===== src/rtl/bird_pkg.sv =====
// Shared definitions for the flappy-bird controller: state encodings and
// default physics constants, so draw/score logic decodes the same values.
package bird_pkg;

  typedef enum logic [2:0] {
    ST_READY   = 3'd0,
    ST_START   = 3'd1,
    ST_RISING  = 3'd2,
    ST_FALLING = 3'd3,
    ST_STOP    = 3'd4
  } bird_state_e;

  localparam int DEF_Y_W         = 7;
  localparam int DEF_Y_MAX       = 119;
  localparam int DEF_BIRD_H      = 4;
  localparam int DEF_Y_START     = 60;
  localparam int DEF_V_W         = 5;
  localparam int DEF_FLAP_V      = -6;
  localparam int DEF_GRAVITY     = 1;
  localparam int DEF_V_MAX       = 7;
  localparam int DEF_HOLD_FRAMES = 60;

  // True for the states in which the bird is in play.
  function automatic logic is_alive(input bird_state_e s);
    return (s == ST_START) || (s == ST_RISING) || (s == ST_FALLING);
  endfunction

endpackage


===== src/rtl/bird_motion_ctrl_if.sv =====
// Bundle between the game side (key sync, collision detector, draw logic)
// and the bird controller.
// Handshake: frame_tick is a one-cycle strobe with no back-pressure; every
// output is a registered level, valid in every cycle, except game_over which
// is a one-cycle pulse.
interface bird_motion_ctrl_if #(
  parameter int Y_W = bird_pkg::DEF_Y_W,
  parameter int V_W = bird_pkg::DEF_V_W
) ();
  logic                  frame_tick;
  logic                  flap_key;
  logic                  collide;
  logic [Y_W-1:0]        bird_y;
  logic signed [V_W-1:0] bird_v;
  logic [2:0]            state;
  logic                  alive;
  logic                  game_over;

  modport master (
    output frame_tick, flap_key, collide,
    input  bird_y, bird_v, state, alive, game_over
  );

  modport slave (
    input  frame_tick, flap_key, collide,
    output bird_y, bird_v, state, alive, game_over
  );
endinterface


===== src/rtl/bird_motion_ctrl_flap_edge_detect.sv =====
// Rising-edge detector on the (already synchronised) flap key, so a held
// key produces a single flap.
module flap_edge_detect (
  input  logic clk,
  input  logic reset,
  input  logic flap_key,
  output logic flap_edge
);
  logic flap_q;

  // Remember last cycle's key level.
  always_ff @(posedge clk) begin
    if (reset) flap_q <= 1'b0;
    else       flap_q <= flap_key;
  end

  assign flap_edge = flap_key & ~flap_q;
endmodule


===== src/rtl/bird_motion_ctrl.sv =====
// Bird state machine with vertical physics: gravity, flap impulse, terminal
// velocity, ceiling clamp, floor detection and a timed game-over hold.
module bird_motion_ctrl
  import bird_pkg::*;
#(
  parameter int Y_W         = DEF_Y_W,
  parameter int Y_MAX       = DEF_Y_MAX,
  parameter int BIRD_H      = DEF_BIRD_H,
  parameter int Y_START     = DEF_Y_START,
  parameter int V_W         = DEF_V_W,
  parameter int FLAP_V      = DEF_FLAP_V,
  parameter int GRAVITY     = DEF_GRAVITY,
  parameter int V_MAX       = DEF_V_MAX,
  parameter int HOLD_FRAMES = DEF_HOLD_FRAMES
) (
  input  logic             clk,
  input  logic             reset,
  bird_motion_ctrl_if.slave bus
);
  localparam int YE_W   = Y_W + 2;
  localparam int HOLD_W = $clog2(HOLD_FRAMES + 1);

  localparam logic [Y_W-1:0]         Y_START_C  = Y_W'(Y_START);
  localparam logic [Y_W-1:0]         Y_LAUNCH_C = Y_W'(Y_START + FLAP_V);
  localparam logic [Y_W-1:0]         FLOOR_C    = Y_W'(Y_MAX - BIRD_H + 1);
  localparam logic signed [YE_W-1:0] FLOOR_E    = YE_W'(Y_MAX - BIRD_H + 1);
  localparam logic signed [V_W-1:0]  FLAP_V_C   = V_W'(FLAP_V);
  localparam logic signed [V_W-1:0]  V_MAX_C    = V_W'(V_MAX);
  localparam logic signed [V_W:0]    V_MAX_E    = (V_W+1)'(V_MAX);
  localparam logic signed [V_W:0]    GRAV_C     = (V_W+1)'(GRAVITY);
  localparam logic [HOLD_W-1:0]      HOLD_LAST  = HOLD_W'(HOLD_FRAMES - 1);

  bird_state_e           state_q, state_n;
  logic [Y_W-1:0]        y_q, y_n;
  logic signed [V_W-1:0] v_q, v_n;
  logic [HOLD_W-1:0]     hold_q, hold_n;
  logic                  pend_q, pend_n;
  logic                  alive_q, over_q, over_n;

  logic                  flap_edge;
  logic                  flap_now;
  logic signed [V_W:0]   v_sum;
  logic signed [V_W-1:0] v_grav, v_new;
  logic signed [YE_W-1:0] y_new;

  flap_edge_detect u_flap (
    .clk       (clk),
    .reset     (reset),
    .flap_key  (bus.flap_key),
    .flap_edge (flap_edge)
  );

  // State, physics and hold-counter registers.
  always_ff @(posedge clk) begin
    if (reset) begin
      state_q <= ST_READY;
      y_q     <= Y_START_C;
      v_q     <= '0;
      hold_q  <= '0;
      pend_q  <= 1'b0;
      alive_q <= 1'b0;
      over_q  <= 1'b0;
    end else begin
      state_q <= state_n;
      y_q     <= y_n;
      v_q     <= v_n;
      hold_q  <= hold_n;
      pend_q  <= pend_n;
      alive_q <= is_alive(state_n);
      over_q  <= over_n;
    end
  end

  // Next-state and physics update; a flap edge coincident with the tick
  // counts for that tick, collide wins over any tick in flight.
  always_comb begin
    state_n  = state_q;
    y_n      = y_q;
    v_n      = v_q;
    hold_n   = hold_q;
    pend_n   = pend_q;
    over_n   = 1'b0;
    flap_now = pend_q | flap_edge;
    v_sum    = (V_W+1)'(v_q) + GRAV_C;
    v_grav   = (v_sum > V_MAX_E) ? V_MAX_C : v_sum[V_W-1:0];
    v_new    = flap_now ? FLAP_V_C : v_grav;
    y_new    = $signed({2'b00, y_q}) + YE_W'(v_new);

    case (state_q)
      ST_READY: begin
        y_n    = Y_START_C;
        v_n    = '0;
        pend_n = 1'b0;
        hold_n = '0;
        if (flap_edge) state_n = ST_START;
      end
      ST_START: begin
        if (flap_edge) pend_n = 1'b1;
        if (bus.frame_tick) begin
          pend_n  = 1'b0;
          v_n     = FLAP_V_C;
          y_n     = Y_LAUNCH_C;
          state_n = ST_RISING;
        end
      end
      ST_RISING, ST_FALLING: begin
        if (flap_edge) pend_n = 1'b1;
        if (bus.collide) begin
          state_n = ST_STOP;
          over_n  = 1'b1;
          hold_n  = '0;
          pend_n  = 1'b0;
        end else if (bus.frame_tick) begin
          pend_n = 1'b0;
          if (y_new[YE_W-1]) begin
            // Hitting the ceiling only stops the climb.
            y_n     = '0;
            v_n     = '0;
            state_n = ST_FALLING;
          end else if (y_new > FLOOR_E) begin
            y_n     = FLOOR_C;
            state_n = ST_STOP;
            over_n  = 1'b1;
            hold_n  = '0;
          end else begin
            y_n     = y_new[Y_W-1:0];
            v_n     = v_new;
            state_n = v_new[V_W-1] ? ST_RISING : ST_FALLING;
          end
        end
      end
      ST_STOP: begin
        pend_n = 1'b0;
        if (bus.frame_tick) begin
          if (hold_q == HOLD_LAST) begin
            state_n = ST_READY;
            y_n     = Y_START_C;
            v_n     = '0;
            hold_n  = '0;
          end else begin
            hold_n = hold_q + HOLD_W'(1);
          end
        end
      end
      default: begin
        state_n = ST_READY;
        y_n     = Y_START_C;
        v_n     = '0;
        hold_n  = '0;
        pend_n  = 1'b0;
      end
    endcase
  end

  assign bus.bird_y    = y_q;
  assign bus.bird_v    = v_q;
  assign bus.state     = state_q;
  assign bus.alive     = alive_q;
  assign bus.game_over = over_q;
endmodule


===== src/flat_wrapper.sv =====
// flat-port wrapper written by rule: the top's interface ports become plain ports
module bird_motion_ctrl_flat import bird_pkg::*;
#(
  parameter int Y_W         = DEF_Y_W,
  parameter int Y_MAX       = DEF_Y_MAX,
  parameter int BIRD_H      = DEF_BIRD_H,
  parameter int Y_START     = DEF_Y_START,
  parameter int V_W         = DEF_V_W,
  parameter int FLAP_V      = DEF_FLAP_V,
  parameter int GRAVITY     = DEF_GRAVITY,
  parameter int V_MAX       = DEF_V_MAX,
  parameter int HOLD_FRAMES = DEF_HOLD_FRAMES
)
  (clk, reset, bus_frame_tick, bus_flap_key, bus_collide, bus_bird_y, bus_bird_v, bus_state, bus_alive, bus_game_over);
  bird_motion_ctrl_if #(.Y_W(Y_W), .V_W(V_W)) bus_i ();
  input  logic clk;
  input  logic reset;
  input wire logic [$bits(bus_i.frame_tick)-1:0] bus_frame_tick;
  input wire logic [$bits(bus_i.flap_key)-1:0] bus_flap_key;
  input wire logic [$bits(bus_i.collide)-1:0] bus_collide;
  output wire logic [$bits(bus_i.bird_y)-1:0] bus_bird_y;
  output wire logic [$bits(bus_i.bird_v)-1:0] bus_bird_v;
  output wire logic [$bits(bus_i.state)-1:0] bus_state;
  output wire logic [$bits(bus_i.alive)-1:0] bus_alive;
  output wire logic [$bits(bus_i.game_over)-1:0] bus_game_over;
  assign bus_i.frame_tick = bus_frame_tick;
  assign bus_i.flap_key = bus_flap_key;
  assign bus_i.collide = bus_collide;
  assign bus_bird_y = bus_i.bird_y;
  assign bus_bird_v = bus_i.bird_v;
  assign bus_state = bus_i.state;
  assign bus_alive = bus_i.alive;
  assign bus_game_over = bus_i.game_over;
  bird_motion_ctrl #(.Y_W(Y_W), .Y_MAX(Y_MAX), .BIRD_H(BIRD_H), .Y_START(Y_START), .V_W(V_W), .FLAP_V(FLAP_V), .GRAVITY(GRAVITY), .V_MAX(V_MAX), .HOLD_FRAMES(HOLD_FRAMES)) u_core (.clk(clk), .reset(reset), .bus(bus_i));
endmodule

===== config.mk =====
export PLATFORM = asap7
export DESIGN_NAME = bird_motion_ctrl_flat
export DESIGN_NICKNAME = d
export VERILOG_FILES = /design/src/rtl/bird_pkg.sv /design/src/rtl/bird_motion_ctrl_if.sv /design/src/rtl/bird_motion_ctrl_flap_edge_detect.sv /design/src/rtl/bird_motion_ctrl.sv /design/src/flat_wrapper.sv
export SDC_FILE = /design/constraint.sdc
export NUM_CORES = 1
export LEC_CHECK = 0
export BUFFER_PORTS_ARGS = -buffer_cell BUFx2_ASAP7_75t_R
export CORE_MARGIN = 1.5
export CORE_UTILIZATION = 35
export CORNER = BC
export CTS_BUF_LIST = BUFx8_ASAP7_75t_R
export DETAILED_ROUTE_END_ITERATION = 10
export PLACE_DENSITY_LB_ADDON = 0.3
export SYNTH_ARGS = -nofsm -noshare
export SYNTH_HDL_FRONTEND = slang
export SYNTH_HIERARCHICAL = 1
export SYNTH_MINIMUM_KEEP_SIZE = 0
export SYNTH_SLANG_ARGS = --single-unit

===== constraint.sdc =====
# times in ps, capacitances in fF
create_clock -name clk -period 500 [get_ports clk]
set_clock_uncertainty 20 [all_clocks]
set_input_delay 75 -clock clk [delete_from_list [all_inputs] [get_ports clk]]
set_output_delay 75 -clock clk [all_outputs]
set_load 2 [all_outputs]

Yosys cells after proc, flatten, opt, wreduce, memory -nomap -nowiden
Index checks and enable logic that the tools add are counted.
W data, S select, Z words.
{"block": "totals", "input_bits": 5, "word_cells": 86, "output_inout_bits": 17, "regBits": 25}
{"block": "op_classes", "n_addsub": 3, "n_bitwise": 5, "n_lt_le_gt_ge": 2, "n_eq_ne": 17, "reduce_logical": 8, "mux": 43}
{"op": "$mux W7", "count": 7}
{"op": "$mux W5", "count": 9}
{"op": "$mux W6", "count": 6}
{"op": "$mux W3", "count": 8}
{"op": "$pmux W7 S3", "count": 1}
{"op": "$pmux W6 S3", "count": 1}
{"op": "$pmux W5 S3", "count": 1}
{"op": "$eq A3 B2 Y1 const B", "count": 4}
{"op": "$pmux W3 S4", "count": 1}
{"op": "$reduce_and A5 Y1", "count": 2}
{"op": "$add A8 B5 Y9", "count": 1}
{"op": "$gt A9 B8 Y1 const B", "count": 1}
{"op": "$mux W1", "count": 8}
{"op": "$ne A2 B2 Y1 const B", "count": 4}
{"op": "$add A5 B2 Y6 const B", "count": 1}
{"op": "$add A6 B1 Y6 const B", "count": 1}
{"op": "$eq A3 B1 Y1 const B", "count": 2}
{"op": "$eq A6 B6 Y1 const B", "count": 1}
{"op": "$gt A6 B4 Y1 const B", "count": 1}
{"op": "$ne A3 B2 Y1 const B", "count": 2}
{"op": "$ne A3 B3 Y1 const B", "count": 2}
{"op": "$reduce_and A6 Y1", "count": 1}
{"op": "$reduce_or A2 Y1", "count": 2}
{"op": "$eq A3 B3 Y1 const B", "count": 1}
{"op": "other kinds (7)", "count": 10}

Logic depth before layout (Yosys ltp)
Gate-level depths: netlist of the first run.
{"block": "depth", "ltp_word": 14, "depth_mapped": 14, "depth_no_buf": 14}

Modules after synthesis
Netlist of the first run, hierarchy kept.
{"mod": "bird_motion_ctrl", "instances": 1, "cells_each": 264, "area_per_inst_um2": 32.222}
{"mod": "flap_edge_detect", "instances": 1, "cells_each": 4, "area_per_inst_um2": 0.642}

Least setup slack after synthesis of the first run
OpenSTA, ideal clock, no wires.
{"block": "synth_path", "path_type": "input-to-reg", "startpoint": "input port bus_flap_key", "endpoint": "register u_core.v_q[4], in the netlist u_core/bus.bird_v[4]", "setup_slack_ps": 92.6, "path_stages": 14, "required_time_ps": 464.8, "path_buffers": 0, "setup_time_ps": 15.2, "arrival_ps": 372.2, "path_cell_list": "AND2x4 -> INVx1 -> AND2x6 -> OA21x2 -> AND2x2 -> FAx1 -> OR3x4 -> AOI211x1 -> AO211x2 -> AOI21x1 -> OR4x2 -> OAI21x1 -> AO211x2 -> OA211x2"}
{"block": "synth_between", "elab_chain_len": 8, "word_cells_on_any_way": 12, "classes_between": "1 x add/sub; 1 x order compare; 1 x eq/ne; 6 x mux; 2 x bitwise; 1 x reduce/logical"}
{"element": "start, declared", "line_no": "flat_wrapper.sv:19", "text": "input wire logic [$bits(bus_i.flap_key)-1:0] bus_flap_key;"}
{"element": "$and A1 B1 Y1 (*)", "line_no": "bird_motion_ctrl_flap_edge_detect.sv:17", "text": "assign flap_edge = flap_key & ~flap_q;"}
{"element": "$or A1 B1 Y1 (*)", "line_no": "bird_motion_ctrl.sv:83", "text": "flap_now = pend_q | flap_edge;"}
{"element": "$mux W5 (*)", "line_no": "bird_motion_ctrl.sv:86", "text": "v_new = flap_now ? FLAP_V_C : v_grav;"}
{"element": "parallel branches: the longest is 5 deep, another holds $add A8 B5 Y9"}
{"element": "end signal, assigned", "line_no": "bird_motion_ctrl.sv:66", "text": "v_q <= v_n;"}
{"element": "end, declared", "line_no": "bird_motion_ctrl.sv:35", "text": "logic signed [V_W-1:0] v_q, v_n;"}
Every way passes the cells marked *. The select of a mux whose other input is x is not followed.
A chain may end at the register's enable or synchronous reset.

Final worst setup path of the first run
{"block": "layout_path", "startpoint": "register u_core.v_q[0], in the netlist u_core/bus.bird_v[0]", "endpoint": "register u_core.hold_q[0]"}
{"block": "layout_between", "elab_chain_len": 8, "word_cells_on_any_way": 9, "classes_between": "2 x add/sub; 2 x order compare; 2 x eq/ne; 2 x mux; 1 x reduce/logical"}
{"element": "$add A5 B2 Y6 (*)", "line_no": "bird_motion_ctrl.sv:84", "text": "v_sum = (V_W+1)'(v_q) + GRAV_C;"}
{"element": "$gt A6 B4 Y1", "line_no": "bird_motion_ctrl.sv:85", "text": "v_grav = (v_sum > V_MAX_E) ? V_MAX_C : v_sum[V_W-1:0];"}
{"element": "$mux W5 (*)", "line_no": "bird_motion_ctrl.sv:85"}
{"element": "$mux W5 (*)", "line_no": "bird_motion_ctrl.sv:86"}
{"element": "$add A8 B5 Y9 (*)", "line_no": "bird_motion_ctrl.sv:87", "text": "y_new = $signed({2'b00, y_q}) + YE_W'(v_new);"}
{"element": "$gt A9 B8 Y1", "line_no": "bird_motion_ctrl.sv:120", "text": "end else if (y_new > FLOOR_E) begin"}
{"element": "$ne A3 B2 Y1 (no source line)"}
{"element": "$reduce_and A5 Y1 (no source line) (*)"}
{"element": "end signal, assigned", "line_no": "bird_motion_ctrl.sv:67", "text": "hold_q <= hold_n;"}
{"element": "end, declared", "line_no": "bird_motion_ctrl.sv:36", "text": "logic [HOLD_W-1:0] hold_q, hold_n;"}
Mark *: on every way between the ends. The rest lies on a longest branch, timed or not.

==> results of run 1 <==
-- layout by cell type (no fill, tap or decap), types with 3 or more instances in the layout --
| cell | n |
|---|---|
| NOR2x1 | 10 |
| OA31x2 | 4 |
| OR2x2 | 7 |
| AND3x1 | 20 |
| OR4x1 | 4 |
| XOR2x2 | 3 |
| AO211x2 | 5 |
| OR4x2 | 3 |
| AO32x1 | 3 |
| AND2x2 | 22 |
| OR3x1 | 14 |
| BUFx8 | 3 |
| INVx2 | 3 |
| OA21x2 | 15 |
| INVx1 | 25 |
| DFFHQNx1 | 25 |
| OAI21x1 | 8 |
| NAND2x1 | 12 |
| XNOR2x2 | 7 |
| OR3x4 | 4 |
| AOI211x1 | 4 |
| BUFx2 | 21 |
| AOI21x1 | 8 |
| OR5x1 | 3 |
| OAI22x1 | 5 |
| AO21x1 | 14 |
| OA211x2 | 10 |
-- cells by family after synthesis --
family	count (synthesis)
xor+xnor	13
fa+ha+maj	1
compound gates	82
buf+inv	40
simple gates	107
flops	25
-- path summary, 6_finish.rpt --
| kind | end | slack [ps] |
|---|---|---|
| max | u_core/hold_q[0]$_SDFFE_PP0P_ | 83 |
| min | u_core/bus.bird_y[1]$_SDFFE_PP0P_ | 19 |
| max reg2reg | u_core/hold_q[0]$_SDFFE_PP0P_ | 83 |
| min reg2reg | u_core/bus.bird_y[1]$_SDFFE_PP0P_ | 19 |
-- power by group --
group,internal [uW],switching [uW],total (uW)
Combinational,51.8,55.6,107
Sequential,80.5,5.18,85.7
Clock,28.6,26.7,55.3
-- layout make-up --
class	instances	area, um^2
well taps	70	2.04
clock buffers	3	0.525
fillers	456	55.4
inverters	29	1.34
flip-flops and latches	25	7.29
clock inverters	1	0.0875
multi-input cells	203	23.1
repair buffers	21	1.53
-- metal layers --
layer	wire, um	vias up	GRT usage [%]
M4	48	13	1.17
M5	9	0	0.779
M7	0	-	0
M1	-	983	-
M3	337	120	10.0
M6	0	0	0
M2	296	1416	12.5
-- registers in the layout, summed over array words and instances (netlist names) --
name,count
u_core/bus.game_over,1
u_core/bus.bird_v,5
u_core/bus.state,3
u_core/u_flap/flap_q,1
u_core/bus.bird_y,7
u_core/bus.alive,1
u_core/hold_q,6
u_core/pend_q,1
-- through the flow --
step                std cells  worst slack (ps)  util [%]
floorplan                 268              92.6         -
global placement          348              65.4      38.6
detailed placement        348              59.9      38.6
CTS                       352              86.2      39.3
global route              352              69.5      39.3
finish                    352              83.3      39.3
==> results.json, run 1 <==
{
  "num-nets-final": 289,
  "finalCritPeriodShare_pct": 83.3,
  "netlist_area_um2": 32.9,
  "core-area_um2": 91.3,
  "synth_top_area_share_pct": 22.2,
  "rsz0062_at_grt": "false",
  "r2r_start": "u_core/bus.bird_v[0]$_SDFFE_PP0P_",
  "cts_hold_buffers": 0,
  "num_io_pins": 22,
  "hp-class": "reg2reg",
  "period_needed_ps": 417,
  "yosysTopAreaCell": "DFFHQNx1",
  "peakVddDrop_uv": 2440,
  "synth_common_cells": "DFFHQNx1 (25), INVx1 (25), AND2x2 (22)",
  "cp-end-kind": "flip-flop",
  "cp_max_fo": 8,
  "grtUsageTotal_pct": 5.08,
  "ys_types": 44,
  "p_total_uw": 248,
  "num_vias": 2532,
  "ctsRootBufferMaster": "BUFx8",
  "start_util_pct": 36.0,
  "cts.path.max_buffers": 2,
  "drc": 0,
  "fin_tns_setup_ps": 0,
  "cpMaxStageDelayCell": "DFFHQNx1",
  "dr.pass1.iters": 3,
  "yosys.area_share.simple_pct": 30.8,
  "hp-start": "u_core/bus.bird_y[1]$_SDFFE_PP0P_",
  "critical_path.cell_chain": "OA31x2, NOR2x1, OA21x2, AND2x2, FAx1, XOR2x2, XNOR2x2, OR3x4, NOR2x1, OR4x2, OAI21x1, NAND2x1, AO21x1",
  "wl_per_cell_um": 1.96,
  "clkLatencyLatePin_ps": 36,
  "design_area_um2": 35.9,
  "synth_nets": 274,
  "cts_setup_buffers": 0,
  "cpPeakStageDelay_ps": 60,
  "initialDrtViolationCount": 79,
  "die_w_um": 12.7,
  "cts_htree_levels": 1,
  "grt.overflow.total": 0,
  "synthTopCellsByArea": "DFFHQNx1 (22%), AND2x2 (5.9%), AND3x1 (5.3%), OA21x2 (4.7%), AO21x1 (3.7%)",
  "cts.sinks": 25,
  "cts.repair.resized": 0,
  "worstSetupPathType": "reg2reg",
  "finalHoldWorstSlack_ps": 19.4,
  "rows": 35,
  "clk_pin_slew_ps": 15,
  "cts_tree": "built",
  "grt_pass1_wl_um": 1100,
  "max_freq_ghz": 2.40,
  "ys_seq_area_share_pct": 22.2,
  "ys_warn_count": 34,
  "route.antenna.remaining_nets": 0,
  "diodes": 0,
  "synth_fa_ha_area_share_pct": 0.621,
  "place_congestion": 0.565,
  "worstRegToRegCells": 13,
  "cp-start-kind": "flip-flop",
  "synth-xor-area-share_pct": 6.48,
  "hold_viol_final": 0,
  "tightest_slew_ps": 82.9,
  "viasPerCell": 7.19,
  "yosys_most_used_dff": "DFFHQNx1",
  "hpwl_um": 532,
  "io_buffers": 21,
  "finalSetupViolCount": 0,
  "crit_required_ps": 509,
  "critical-path-top-delay-family": "simple AND/OR/NAND/NOR gates",
  "grt_pass1_vias": 2201,
  "cts_buffers": 3,
  "cp.arrival_ps": 426,
  "drv_cap": 0,
  "crit_start": "u_core/bus.bird_v[0]$_SDFFE_PP0P_",
  "synth_comb_area_leader": "compound AO/OA/AOI/OAI gates",
  "relSlewSlack_pct": 74.1,
  "async_reset_ff_share_pct": 0,
  "grt_max_degree": 25,
  "placed_area_um2": 35.3,
  "outcome": "finished, final reports clean",
  "drt_wl_total_um": 691,
  "path_buf_inv": 0,
  "path_depth": 13,
  "hold_depth": 1,
  "ys_ff_latch": 25,
  "die_height_um": 12.7,
  "die_area_um2": 161,
  "p_leak_uw": 0.0242,
  "synthCells": 268,
  "drive_gt1_share_pct": 40.8,
  "avgSynthCellArea_um2": 0.123,
  "cpMostUsedCell": "NOR2x1",
  "syn_to_final_growth_pct": 9.23,
  "slew_viol_final": 0,
  "power_density_nw_per_um2": 6920,
  "synth-compound-area-share_pct": 32.3
}
Note: power is estimated with default switching activity, not from simulation.
==> inputs of run 2 (changes only) <==
--- a/config.mk
+++ b/config.mk
@@ -5,6 +5,7 @@
 export SDC_FILE = /design/constraint.sdc
 export NUM_CORES = 1
 export LEC_CHECK = 0
+export ABC_AREA = 1
 export BUFFER_PORTS_ARGS = -buffer_cell BUFx2_ASAP7_75t_R
 export CORE_MARGIN = 1.5
 export CORE_UTILIZATION = 35
==> constraint.sdc (replaced) <==
# times in ps, capacitances in fF
create_clock -name clk -period 360 [get_ports clk]
set_clock_uncertainty 20 [all_clocks]
set_input_delay 54 -clock clk [delete_from_list [all_inputs] [get_ports clk]]
set_output_delay 54 -clock clk [all_outputs]
set_load 2 [all_outputs]
==> results.json, run 2 <==
{
  "synth_top_area_share_pct": 20.1,
  "crit_required_ps": 369,
  "slew_viol_final": 0,
  "netlist_area_um2": 36.3,
  "r2r_start": "u_core/bus.bird_v[0]$_SDFFE_PP0P_",
  "critical_path.cell_chain": "BUFx3, XOR2x2, NOR2x2, NAND2x2, FAx1, INVx1, OAI21x1, OAI21x1, XOR2x2, NOR2x2, NAND2x2, NOR3x2, NOR2x2, BUFx3, AND4x1, OA21x2",
  "tightest_slew_ps": 81.5,
  "die_w_um": 13.2,
  "clkLatencyLatePin_ps": 37,
  "num_io_pins": 22,
  "place_congestion": 0.531,
  "clk_pin_slew_ps": 15,
  "peakVddDrop_uv": 3010,
  "layout.cells.non_filler": 471,
  "num-nets-final": 404,
  "period_needed_ps": 351,
  "p_total_uw": 542,
  "r2r-end": "u_core/bus.bird_y[0]$_SDFFE_PP0P_",
  "fin_tns_setup_ps": 0,
  "r2r_setup_slack_ps": 9,
  "ys_types": 31,
  "cpMostUsedCell": "NOR2x2",
  "hp-class": "in2reg",
  "hold_path_end": "u_core/u_flap/flap_q$_SDFF_PP0_",
  "placed_area_um2": 44.5,
  "cts_tree": "built",
  "grtUsageTotal_pct": 5.14,
  "ys_seq_area_share_pct": 20.1,
  "critical-path-top-delay-family": "simple AND/OR/NAND/NOR gates",
  "grt_pass1_vias": 2685,
  "drc": 0,
  "cts_htree_levels": 1,
  "dpl.cell_count": 461,
  "power_density_nw_per_um2": 11800,
  "outcome": "finished, final reports clean",
  "diodes": 0,
  "ys_ff_latch": 25,
  "cp-start-kind": "flip-flop",
  "core-area_um2": 101,
  "wl_per_cell_um": 1.52,
  "yosys_most_used_dff": "DFFHQNx1",
  "cts.path.max_buffers": 2,
  "route.antenna.remaining_nets": 0,
  "start_util_pct": 35.8,
  "design_area_um2": 45.9,
  "grt_max_degree": 17,
  "cp_max_fo": 4,
  "drive_gt1_share_pct": 39.8,
  "synthCells": 318,
  "cts.sinks": 25,
  "most-common-layout-cells": "BUFx3 (55), INVx1 (49), AOI21x1 (35)",
  "die_height_um": 13.2,
  "path_depth": 16,
  "final_common_cell": "BUFx3",
  "die_area_um2": 174,
  "synth_nets": 324,
  "finalCritPeriodShare_pct": 97.5,
  "finalHoldWorstSlack_ps": 19.0,
  "yosysTopAreaCell": "DFFHQNx1",
  "synth_common_cells": "INVx1 (49), AOI21x1 (35), OAI21x1 (33)",
  "finalSetupViolCount": 0,
  "cpMaxStageDelayCell": "DFFHQNx1",
  "drv_cap": 0,
  "drt_wl_total_um": 714,
  "hpwl_um": 623,
  "p_leak_uw": 0.0316,
  "num_vias": 2688,
  "syn_to_final_growth_pct": 26.4,
  "hp-start": "bus_flap_key",
  "dr.pass1.iters": 2,
  "cts_buffers": 3,
  "hold_viol_final": 0,
  "viasPerCell": 5.71,
  "hold_depth": 4,
  "async_reset_ff_share_pct": 0,
  "cp-end-kind": "flip-flop",
  "worstRegToRegCells": 16,
  "initialDrtViolationCount": 7,
  "grt_pass1_wl_um": 1210,
  "avgSynthCellArea_um2": 0.114,
  "yosysMostFrequentCell": "INVx1",
  "ctsRootBufferMaster": "BUFx8",
  "relSlewSlack_pct": 74.5,
  "cp.arrival_ps": 360,
  "ys_warn_count": 34,
  "io_buffers": 21,
  "grt.overflow.total": 0,
  "cts_hold_buffers": 0,
  "worstSetupPathType": "reg2reg",
  "rsz0062_at_grt": "true",
  "largest_reg_flops": 7,
  "path_buf_inv": 3,
  "cpPeakStageDelay_ps": 46,
  "rows": 37,
  "max_freq_ghz": 2.85,
  "synthTopCellsByArea": "DFFHQNx1 (20%), AOI21x1 (11%), OAI21x1 (11%), NOR2x1 (6.7%), NAND2x1 (6.3%)"
}
## run 2: cell count changes after synthesis, sizes merged, moves of 15 or more
cell	delta
AOI21	+27
INV	+32
AND2	-15
NAND2	+19
NOR2	+27
OR3	-17
OAI21	+25
## run 2: logic make-up after synthesis
group,after synthesis,share of synthesized area [%]
DFF,25,20.1
and+or+nand+nor,106,31.7
xor gates and xnor gates,16,7.14
adders and majority gates,1,0.562
buffers and inverters,69,10.1
AOI/OAI and AO/OA,101,30.4
## run 2: layer usage
metal	vias to the layer above	share of wire [%]	GRT usage [%]	routed length, um
M6	0	0	0	0
M1	1168	-	-	-
M3	78	51	10.9	362
M2	1422	43	11.8	306
M7	-	0	0	0
M4	20	4.6	1.16	33
M5	0	1.5	0.898	11
## run 2: area by class of cell
type                            count  area (um^2)
Clock inverter                      1        0.117
Clock buffer                        3        0.525
Timing Repair Buffer               83         7.36
Tap cell                           74         2.16
Multi-Input combinational cell    224         25.5
Sequential cell                    25         7.32
Fill cell                         551         55.5
Inverter                           61         2.95
## run 2: worst max path at each step
stage | startpoint | to
finish | u_core/bus.bird_v[0]$_SDFFE_PP0P_ | u_core/bus.bird_y[0]$_SDFFE_PP0P_
global route | u_core/bus.bird_v[0]$_SDFFE_PP0P_ | u_core/bus.bird_y[0]$_SDFFE_PP0P_
CTS | u_core/bus.bird_v[0]$_SDFFE_PP0P_ | u_core/bus.bird_y[0]$_SDFFE_PP0P_
detailed placement | bus_flap_key | u_core/hold_q[0]$_SDFFE_PP0P_
global placement | bus_flap_key | u_core/bus.bird_v[0]$_SDFFE_PP0P_
floorplan | bus_flap_key | u_core/bus.bird_v[1]$_SDFFE_PP0P_
## run 2: power breakdown
part / internal, uW / switching, uW / total (uW)
Sequential: 116 / 8.55 / 124
Combinational: 157 / 180 / 337
Clock: 40.7 / 40.0 / 80.8
## run 2: timing repair
action	in CTS	in global routing
setup buffers	0	6
gates resized for setup	0	3
endpoints found under the setup margin	0	17
## run 2: tightest hold or removal path, stage by stage
cell    delay, ps
BUFx2          11
BUFx3          12
INVx2           5
NOR2x2          5
## run 2: stage by stage
step	setup WS, ps	utilization (%)
2_1_floorplan	-3.95	-
3_3_place_gp	-13.4	43.9
3_5_place_dp	-16.3	43.9
4_1_cts	7.13	44.5
5_1_grt	-6.64	45.3
6_report	8.97	45.3
